<file path="config.mk">
export PLATFORM = asap7
export DESIGN_NAME = alu_sequencer
export DESIGN_NICKNAME = d
export VERILOG_FILES = /design/src/rtl/constants_pkg.sv /design/src/rtl/alu_instr_fields.sv /design/src/rtl/alu_sequencer.sv
export SDC_FILE = /design/constraint.sdc
export NUM_CORES = 1
export LEC_CHECK = 0
export BUFFER_PORTS_ARGS = -buffer_cell BUFx2_ASAP7_75t_R
export CORE_ASPECT_RATIO = 2
export CORE_MARGIN = 1.5
export CORE_UTILIZATION = 56
export CORNER = TC
export CTS_CLUSTER_DIAMETER = 50
export DETAILED_ROUTE_END_ITERATION = 6
export PLACE_DENSITY = 0.85
export RECOVER_POWER = 100
export SYNTH_ARGS = -nofsm -noshare
export SYNTH_HDL_FRONTEND = slang
export SYNTH_SLANG_ARGS = --single-unit
</file>
<file path="constraint.sdc">
# times in ps, capacitances in fF
create_clock -name clk -period 430 [get_ports clk]
set_input_delay 64.5 -clock clk [delete_from_list [all_inputs] [get_ports clk]]
set_output_delay 64.5 -clock clk [all_outputs]
set_load 1 [all_outputs]
</file>
<file path="src/rtl/constants_pkg.sv">
// Shared opcode/ALU-op encodings and the sequencer state type used by the
// alu_registers datapath and its instruction sequencer.
package constants_pkg;

  typedef enum logic [1:0] {
    REG_READ  = 2'b00,
    REG_WRITE = 2'b01,
    ADD       = 2'b10,
    SUB       = 2'b11
  } ALUOp;

  localparam logic [1:0] OPC_READ  = 2'b00;
  localparam logic [1:0] OPC_WRITE = 2'b01;
  localparam logic [1:0] OPC_ADD   = 2'b10;
  localparam logic [1:0] OPC_SUB   = 2'b11;

  typedef enum logic [1:0] {
    IDLE,
    DRIVE,
    WAIT,
    RESP
  } SeqState;

  function automatic ALUOp opc_to_aluop(input logic [1:0] opc);
    ALUOp r;
    case (opc)
      OPC_WRITE: r = REG_WRITE;
      OPC_ADD:   r = ADD;
      OPC_SUB:   r = SUB;
      default:   r = REG_READ;
    endcase
    return r;
  endfunction

endpackage

</file>
<file path="src/rtl/alu_instr_fields.sv">
// Splits a packed instruction word into opcode, register addresses and
// immediate; rB shares the low bits of the immediate field.
module alu_instr_fields
  import constants_pkg::*;
#(
  parameter int unsigned ADDR_BITS = 3,
  parameter int unsigned DATA_BITS = 8,
  localparam int unsigned INSTR_BITS = 2 + 2*ADDR_BITS + DATA_BITS
) (
  input  logic [INSTR_BITS-1:0] instr,
  output logic [1:0]            opcode,
  output logic [ADDR_BITS-1:0]  rr,
  output logic [ADDR_BITS-1:0]  ra,
  output logic [ADDR_BITS-1:0]  rb,
  output logic [DATA_BITS-1:0]  imm
);

  always_comb begin
    opcode = instr[INSTR_BITS-1 -: 2];
    rr     = instr[DATA_BITS+2*ADDR_BITS-1 -: ADDR_BITS];
    ra     = instr[DATA_BITS+ADDR_BITS-1 -: ADDR_BITS];
    imm    = instr[DATA_BITS-1:0];
    rb     = instr[ADDR_BITS-1:0];
  end

endmodule

</file>
<file path="src/rtl/alu_sequencer.sv">
// Instruction sequencer for alu_registers: issues each op for exactly one
// cycle, waits for the datapath to settle, and returns READ data.
module alu_sequencer
  import constants_pkg::*;
#(
  parameter int unsigned ADDR_BITS     = 3,
  parameter int unsigned DATA_BITS     = 8,
  parameter int unsigned SETTLE_CYCLES = 2,
  localparam int unsigned INSTR_BITS   = 2 + 2*ADDR_BITS + DATA_BITS
) (
  input  logic                  clk,
  input  logic                  reset,
  input  logic                  instr_valid,
  output logic                  instr_ready,
  input  logic [INSTR_BITS-1:0] instr,
  output logic                  result_valid,
  input  logic                  result_ready,
  output logic [DATA_BITS-1:0]  result,
  output logic                  done,
  output ALUOp                  op,
  output logic [ADDR_BITS-1:0]  addr_a,
  output logic [ADDR_BITS-1:0]  addr_b,
  output logic [ADDR_BITS-1:0]  addr_r,
  output logic [DATA_BITS-1:0]  data_in,
  input  logic [DATA_BITS-1:0]  data_out
);

  localparam logic [3:0] CNT_LOAD = 4'(SETTLE_CYCLES - 1);

  SeqState              state, state_d;
  logic [3:0]           cnt, cnt_d;
  logic                 load, capture;

  logic [1:0]           dec_opc;
  logic [ADDR_BITS-1:0] dec_rr, dec_ra, dec_rb;
  logic [DATA_BITS-1:0] dec_imm;

  logic [1:0]           lat_opc;
  logic [ADDR_BITS-1:0] lat_rr, lat_ra, lat_rb;
  logic [DATA_BITS-1:0] lat_imm;

  logic [1:0]           f_opc;
  logic [ADDR_BITS-1:0] f_rr, f_ra, f_rb;
  logic [DATA_BITS-1:0] f_imm;

  ALUOp                 op_d;
  logic [ADDR_BITS-1:0] addr_a_d, addr_b_d, addr_r_d;
  logic [DATA_BITS-1:0] data_in_d;
  logic                 ready_d, rvalid_d, done_d;

  alu_instr_fields #(
    .ADDR_BITS (ADDR_BITS),
    .DATA_BITS (DATA_BITS)
  ) u_fields (
    .instr  (instr),
    .opcode (dec_opc),
    .rr     (dec_rr),
    .ra     (dec_ra),
    .rb     (dec_rb),
    .imm    (dec_imm)
  );

  always_comb begin
    state_d = state;
    cnt_d   = cnt;
    load    = 1'b0;
    capture = 1'b0;
    case (state)
      IDLE: begin
        if (instr_valid) begin
          state_d = DRIVE;
          load    = 1'b1;
        end
      end
      DRIVE: begin
        state_d = WAIT;
        cnt_d   = CNT_LOAD;
      end
      WAIT: begin
        if (cnt == '0) begin
          if (lat_opc == OPC_READ) begin
            state_d = RESP;
            capture = 1'b1;
          end else begin
            state_d = IDLE;
          end
        end else begin
          cnt_d = cnt - 4'd1;
        end
      end
      RESP: begin
        if (result_ready) state_d = IDLE;
      end
      default: state_d = IDLE;
    endcase
  end

  // Outputs are computed for the upcoming state and registered, so on an
  // accepting edge the freshly decoded fields feed the DRIVE-cycle flops.
  always_comb begin
    f_opc = load ? dec_opc : lat_opc;
    f_rr  = load ? dec_rr  : lat_rr;
    f_ra  = load ? dec_ra  : lat_ra;
    f_rb  = load ? dec_rb  : lat_rb;
    f_imm = load ? dec_imm : lat_imm;

    op_d      = REG_READ;
    addr_a_d  = '0;
    addr_b_d  = '0;
    addr_r_d  = '0;
    data_in_d = '0;
    ready_d   = 1'b0;
    rvalid_d  = 1'b0;
    done_d    = 1'b0;
    case (state_d)
      IDLE: ready_d = 1'b1;
      DRIVE: begin
        op_d     = opc_to_aluop(f_opc);
        addr_a_d = f_ra;
        case (f_opc)
          OPC_WRITE: data_in_d = f_imm;
          OPC_ADD, OPC_SUB: begin
            addr_b_d = f_rb;
            addr_r_d = f_rr;
          end
          default: ;
        endcase
      end
      WAIT: begin
        addr_a_d = (f_opc == OPC_READ) ? f_ra : f_rr;
        done_d   = (cnt_d == '0) && (f_opc != OPC_READ);
      end
      RESP: rvalid_d = 1'b1;
      default: ;
    endcase
  end

  always_ff @(posedge clk) begin
    if (!reset) begin
      state        <= IDLE;
      cnt          <= '0;
      lat_opc      <= OPC_READ;
      lat_rr       <= '0;
      lat_ra       <= '0;
      lat_rb       <= '0;
      lat_imm      <= '0;
      result       <= '0;
      op           <= REG_READ;
      addr_a       <= '0;
      addr_b       <= '0;
      addr_r       <= '0;
      data_in      <= '0;
      instr_ready  <= 1'b1;
      result_valid <= 1'b0;
      done         <= 1'b0;
    end else begin
      state <= state_d;
      cnt   <= cnt_d;
      if (load) begin
        lat_opc <= dec_opc;
        lat_rr  <= dec_rr;
        lat_ra  <= dec_ra;
        lat_rb  <= dec_rb;
        lat_imm <= dec_imm;
      end
      if (capture) result <= data_out;
      op           <= op_d;
      addr_a       <= addr_a_d;
      addr_b       <= addr_b_d;
      addr_r       <= addr_r_d;
      data_in      <= data_in_d;
      instr_ready  <= ready_d;
      result_valid <= rvalid_d;
      done         <= done_d;
    end
  end

endmodule

</file>
======== After elaboration in Yosys (flattened, before gate mapping) ========
Index checks and enable logic that the tools add are counted.
word-level totals
  register bits ........................... 55
  input port bits ......................... 28
  output and inout bits ................... 30
cells by class
  $add $sub $neg .......................... 1
  eq/ne operators ......................... 9
  multiplexer cells ....................... 22
  reductions and logical operators ........ 13
operator list
  operator                                              count
  equality test 2 bit (second input constant)           6
  two-way mux 3 bit                                     4
  two-way mux 2 bit                                     5
  logical NOT 2 bit                                     4
  logical NOT 4 bit                                     2
  two-way mux 8 bit                                     1
  case mux 2 bit (4 select lines)                       1
  case mux 4 bit (2 select lines)                       1
  two-way mux 1 bit                                     7
  equality test 2 x 1 -> 1 bit (second input constant)  3
  case mux 2 bit (3 select lines)                       1
  case mux 3 bit (2 select lines)                       1
  AND reduction 3 bit                                   2
  two-way mux 4 bit                                     1
  AND reduction 2 bit                                   2
  subtractor 4 x 1 -> 4 bit (second input constant)     1
  nonzero test 2 bit                                    1
  OR reduction 2 bit                                    1
  logical AND 1 bit                                     1

======== Logic depth before layout (Yosys ltp) ========
Gate-level depths: netlist of the first run.
  word-level depth ........................ 6
  gate-level depth with buffers ........... 7
  depth with buffers taken out ............ 5

======== Cells and area by module ========
From an unflattened synthesis of the first run, not the netlist that was laid out.
second synthesis, totals
  cell total of the unflattened synthesis .. 228
  area total of the unflattened synthesis .. 28.810 um^2
modules (own cells, without submodules)
  module            times used  cells each  area each (um^2)  seq. area each (um^2)
  alu_sequencer     1           209         27.425            12.830
  alu_instr_fields  1           19          1.385             0.000

======== Worst setup path after synthesis of the first run ========
No wires, ideal clock.
  kind .................................... flip-flop to flip-flop
  from .................................... register state[1]
  to ...................................... register done
  setup time .............................. 20.5 ps
  arrival ................................. 215.1 ps
  required time ........................... 409.5 ps
  setup slack ............................. 194.4 ps
  stages on the path, launching flop included .. 7
  path buffers ............................ 1
  cells stage by stage .................... DFFHQNx1 BUFx6f NAND3x1 OR3x1 OA21x2 OA21x2 AND4x2
between the ends
  cells in the longest elaborated chain, start to end .. 5
RTL lines
  what                                                                     RTL line              RTL
  start: declaration                                                       alu_sequencer.sv:30   SeqState state, state_d;
  start signal: assignment                                                 alu_sequencer.sv:157  state <= state_d;
  branches (longest 5 deep; another with case mux 2 bit (4 select lines))  -
  end signal: assignment                                                   alu_sequencer.sv:174  done <= done_d;
  end: declaration                                                         alu_sequencer.sv:19   output logic done,
Several ways; the timed one is not identified.
A chain may end at the register's enable or synchronous reset.

======== Final worst setup path of the first run ========
Ends and elaborated chain as after synthesis.

==> results.json, run 1 <==
{
  "hold_viol_final": 0,
  "period_minus_slack_ps": 319.5,
  "cp.required_ps": 478,
  "synthTopCellsByArea": "DFFHQNx1 (48%), OA211x2 (7.0%), INVx1 (6.6%)",
  "crit_chain": "BUFx2 -> NAND3x1 -> OR3x1 -> OA21x2 -> OA21x2 -> AND4x2",
  "path_max_fanout": 18,
  "die_h_um": 12.74,
  "rsz0062_at_grt": "no",
  "clockRootBuffer": "BUFx2",
  "drv_slew": 0,
  "grt_max_degree": 26,
  "fp.dieW_um": 7.871,
  "synth_area_leader_cell": "DFFHQNx1",
  "max_freq_mhz": 3130,
  "endpoint_kind": "register",
  "via_per_inst": 5.648,
  "cts_resized": 0,
  "ff2ff_setup_slack_ps": 111,
  "synth_fp_nets": 230,
  "holdPathEnd": "data_in[5]",
  "startpoint_type": "register",
  "pin_count": 58,
  "coreArea_sq_um": 45.42,
  "crit_arrival_ps": 368,
  "rr_endpoint": "done",
  "cts_tree": "done",
  "synth_area_per_cell_sq_um": 0.1316,
  "mostFrequentLayoutCells": "BUFx2 (63), DFFHQNx1 (44), INVx1 (40)",
  "fin_crit_sh_pct": 74.29,
  "wl_um": 496,
  "clock-sinks": 44,
  "firstDrtPassIters": 2,
  "ys_ff_latch": 44,
  "setup-violations-final": 0,
  "drc_errors": 0,
  "dieArea_sq_um": 100.3,
  "leakage_uw": 0.02861,
  "io_buffers": 57,
  "area_delta_synth_final_pct": 22.49,
  "finalNonFillerCells": 324,
  "layout-drive-gt1-share_pct": 42.91,
  "grt_pass1_vias": 1776,
  "layout_commonest_cell": "BUFx2",
  "syn_inst": 202,
  "cpPeakStageDelay_ps": 82,
  "yosysSeqAreaShare_pct": 48.27,
  "avgRoutedWirePerCell_um": 1.531,
  "gp_congestion": 0.5236,
  "grt_overflow_total": 0,
  "cts_max_path_buffers": 2,
  "reg2reg_from": "state[1]",
  "dp_cells": 316,
  "hp-class": "in -> reg",
  "hold_depth": 2,
  "grt_pass1_wl_um": 787,
  "startpoint": "state[1]",
  "htree_levels": 2,
  "cts_setup_buffers": 0,
  "slew_headroom_pct": 51.00,
  "rows": 35,
  "hp-start": "instr[5]",
  "place_hpwl_um": 401,
  "total_power_uw": 269.3,
  "numCtsBuffers": 5,
  "critPathKind": "reg -> reg",
  "dr.first_iter.drc_count": 54,
  "drv_cap": 0,
  "synth_top_flop_cell": "DFFHQNx1",
  "vias": 1830,
  "ys.warnings.count": 1,
  "diodes": 0,
  "ir_worst_vdd_mv": 4.134,
  "worst_slew_pin_slew_ps": 156.8,
  "grt_usage_pct": 6.205,
  "synthArstFlopShare_pct": 0,
  "synth.distinct_cells": 26,
  "path_clk_slew_ps": 44,
  "start_util_pct": 58.52,
  "outcome": "completed",
  "cpMaxStageDelayCell": "NAND3x1",
  "clk_latency_ps": 56,
  "netlist.area_leader.share_pct": 48.27,
  "finClkSkew_ps": 5.217,
  "nets": 281,
  "cpMostUsedCell": "OA21x2",
  "tns_ps": 0,
  "ant_nets": 0,
  "power_density_nw_per_um2": 8270,
  "hold_buffers": 0,
  "reg2reg_depth": 6,
  "syn-cell-area_sq_um": 26.58
}
[critical path: cells and delay by family (launching register included)]
| kind | cells | cell delay [ps] |
|---|---|---|
| simple gates | 3 | 160 |
| flops | 1 | 56 |
| compound gates | 2 | 46 |
| buf+inv | 1 | 44 |
[per-layer routing]
| layer | wire, um | up-vias | global-route usage, % | share of wire (%) |
|---|---|---|---|---|
| M2 | 152 | 933 | 10.07 | 31 |
| M5 | 37 | 0 | 3.331 | 7.5 |
| M3 | 265 | 99 | 13.93 | 53 |
| M4 | 41 | 38 | 2.591 | 8.3 |
| M7 | 0 | - | 0 | 0 |
| M6 | 0 | 0 | 0 | 0 |
| M1 | - | 760 | - | - |
[Yosys cell counts, types with 2 or more instances]
master and n:
BUFx3 4, OA21x2 5, OR3x1 3, AND3x1 12
AO32x1 5, AND4x2 2, BUFx6f 2, NAND2x1 16
OA211x2 16, DFFHQNx1 44, NOR2x1 3, NOR3x1 2
AO22x1 4, OA22x2 2, AND2x2 16, BUFx2 8
AO21x1 4, INVx1 40, OAI22x1 3, AND4x1 4
AOI21x1 2
[layout make-up]
class | count | area [sq um]
Fill cell | 264 | 12.86
Sequential cell | 44 | 12.83
Multi-Input combinational cell | 103 | 10.63
Timing Repair Buffer | 58 | 4.228
Tap cell | 70 | 2.041
Inverter | 41 | 1.837
Clock buffer | 6 | 0.8019
Clock inverter | 2 | 0.1895
[worst max path at each step]
stage,to,slack (ps)
detailed placement,done,118
CTS,done,118
floorplan,done,194
global placement,done,124
global route,done,107
finish,done,111
[sequential cells by signal, indices dropped and copies added (netlist names)]
name / count
data_in: 8
lat_opc: 2
addr_r: 3
result: 8
result_valid: 1
done: 1
lat_ra: 3
addr_b: 3
state: 2
lat_rr: 3
instr_ready: 1
cnt: 4
addr_a: 3
op: 2
[cells by family (layout without fill, tap and decap cells)]
| logic type | count (synthesis) | after routing | synth area share (%) |
|---|---|---|---|
| AOI/OAI and AO/OA | 41 | 41 | 18.05 |
| buffers and inverters | 55 | 107 | 11.52 |
| DFF | 44 | 44 | 48.27 |
| and+or+nand+nor | 62 | 62 | 22.16 |
[per-stage QoR]
| stage | worst slack [ps] | util [%] | area [sq um] | hold slack (ps) |
|---|---|---|---|---|
| 6_report | 110.5 | 71.69 | 32.56 | 15.17 |
| 5_1_grt | 107.0 | 71.69 | 32.56 | 10.69 |
| 4_1_cts | 117.7 | 71.85 | 32.63 | 14.41 |
| 3_5_place_dp | 118.1 | 69.66 | 31.64 | 82.29 |
| 3_3_place_gp | 124.2 | 69.66 | 31.64 | 82.55 |
| 2_1_floorplan | 194.4 | - | 26.58 | 67.07 |
[report_power, final]
| part | switching (uW) | total (uW) | internal [uW] |
|---|---|---|---|
| Sequential | 6.43 | 139 | 132 |
| Clock | 42.5 | 80.1 | 37.6 |
| Combinational | 25.3 | 50.6 | 25.3 |
| Total | 74.3 | 269 | 195 |
(Power assumes the default switching activity.)
==> run 2: changes to the inputs <==
Settings changed: CORE_UTILIZATION 56 to 52, PLACE_DENSITY 0.85 to 0.8.
Clock period 430 ps to 310 ps, I/O delays scaled along.
==> run 2 against run 1 <==
Core utilization is 5.8 points lower. Total power is 29% higher. Worst setup slack worse by 66 ps. Design area is 1.5% higher. Critical path type unchanged. Largest cell class unchanged.
==> results.json, run 2 (same netlist as run 1, synthesis figures left out) <==
{
  "outcome": "completed",
  "diodes": 0,
  "startpoint_type": "register",
  "p_int_uw": 253.2,
  "vias": 1883,
  "hold_viol_final": 0,
  "multiInputGateArea_sq_um": 10.69,
  "mostFrequentLayoutCells": "BUFx2 (73), DFFHQNx1 (44), INVx1 (40)",
  "clockRootBuffer": "BUFx2",
  "clock-sinks": 44,
  "hp-start": "instr[1]",
  "p_seq_share_pct": 55.2,
  "combPwrFrac_pct": 21.0,
  "endpoint_kind": "register",
  "drv_slew": 0,
  "layout-drive-gt1-share_pct": 45.04,
  "ir_worst_vdd_mv": 4.817,
  "p_switching_uw": 93.74,
  "fin_crit_sh_pct": 85.73,
  "finalNonFillerCells": 336,
  "numCtsBuffers": 5,
  "power_density_nw_per_um2": 10500,
  "grt_max_degree": 26,
  "io_buffers": 57,
  "setup-violations-final": 0,
  "nets": 290,
  "ant_nets": 0,
  "area_delta_synth_final_pct": 24.30,
  "largestRegisters": "data_in x8, result x8, cnt x4",
  "cp.required_ps": 352,
  "seqCellArea_sq_um": 12.83,
  "cts_tree": "done",
  "num-fill-cells": 284,
  "placed_area_sq_um": 31.93,
  "clk_latency_ps": 55,
  "coreArea_sq_um": 50.17,
  "layout_commonest_cell": "BUFx2",
  "post-place-ws_ps": 59.84,
  "grt_pass1_wl_um": 787,
  "dieArea_sq_um": 105.6,
  "dr.first_iter.drc_count": 25,
  "worst_slew_pin_slew_ps": 86.19,
  "rows": 37,
  "p_sw_share_pct": 27.01,
  "drc_errors": 0,
  "fp.dieW_um": 8.055,
  "cts_max_path_buffers": 2,
  "place_hpwl_um": 399.6,
  "via_per_inst": 5.604,
  "utilization_pct": 65.85,
  "hp-class": "in -> reg",
  "tns_ps": 0,
  "gp_congestion": 0.5203,
  "grt_usage_pct": 5.723,
  "start_util_pct": 52.98,
  "critPathKind": "reg -> reg",
  "wl_um": 492,
  "firstDrtPassIters": 2,
  "max_freq_mhz": 3763,
  "path_clk_slew_ps": 38,
  "cts_setup_buffers": 0,
  "pin_count": 58,
  "fin_area_sq_um": 33.04,
  "dp_cells": 322,
  "grt_overflow_total": 0,
  "drv_cap": 0,
  "setup_slack_ps": 44.23,
  "rsz0062_at_grt": "no",
  "startpoint": "state[1]",
  "crit_arrival_ps": 308,
  "finClkSkew_ps": 5.010,
  "leakage_uw": 0.02878,
  "slew_headroom_pct": 73.06,
  "reg2reg_from": "state[1]",
  "htree_levels": 2,
  "pwr-share-clk_pct": 23.7,
  "period_minus_slack_ps": 265.8,
  "avgRoutedWirePerCell_um": 1.464,
  "die_h_um": 13.11,
  "grt_pass1_vias": 1805,
  "path_max_fanout": 18
}
run 2: timing repair:
action                                 in CTS  in global routing
setup endpoints to repair                   0                  0
hold buffers                                0                  7
resized for setup                           0                  0
endpoints found under the hold margin       0                  7
run 2: path summary, 6_finish.rpt:
kind	end	slack, ps	cells after the start
worst min-delay path	data_in[1]	5	2
worst max-delay path	result[5]	44	6
worst min register to register	result_valid	74	2
worst max register to register	result[5]	44	6
run 2: area by class of cell:
cell class | instances | share of cell area (%)
inverters | 41 | 5.560
repair buffers | 67 | 14.78
well taps | 74 | 6.531
multi-input cells | 103 | 32.35
clock buffers | 7 | 1.942
flip-flops and latches | 44 | 38.83
run 2: power by group through the flow:
stage / clock, uW / combinational [uW] / sequential (uW)
2_1_floorplan: 0 / 59.1 / 197
3_3_place_gp: 0 / 71.4 / 199
3_5_place_dp: 0 / 72.0 / 199
4_1_cts: 84.4 / 72.2 / 192
5_1_grt: 88.8 / 76.9 / 192
6_report: 82.4 / 73.0 / 192
run 2: through the flow:
| step | total power, uW | hold WS (ps) |
|---|---|---|
| 2_1_floorplan | 256.3 | 49.07 |
| 3_3_place_gp | 270.7 | 66.26 |
| 3_5_place_dp | 271.3 | 66.52 |
| 4_1_cts | 348.4 | 0.02397 |
| 5_1_grt | 357.9 | 1.205 |
| 6_report | 347.0 | 5.266 |
run 2: routing by layer:
| metal | part of all wire (%) | vias to the layer above | track usage, % | routed length, um |
|---|---|---|---|---|
| M7 | 0 | - | 0 | 0 |
| M1 | - | 777 | - | - |
| M2 | 33 | 964 | 9.739 | 160 |
| M4 | 7.5 | 40 | 2.282 | 37 |
| M6 | 0 | 0 | 0 | 0 |
| M5 | 7.3 | 0 | 3.924 | 36 |
| M3 | 53 | 102 | 11.97 | 259 |
run 2: critical path, cell delays in order, from the launching register on:
cell and delay [ps]:
DFFHQNx1 64, BUFx2 47, INVx4 16, AND4x2 40, NAND2x2 31, NAND2x1 20
OA211x2 28
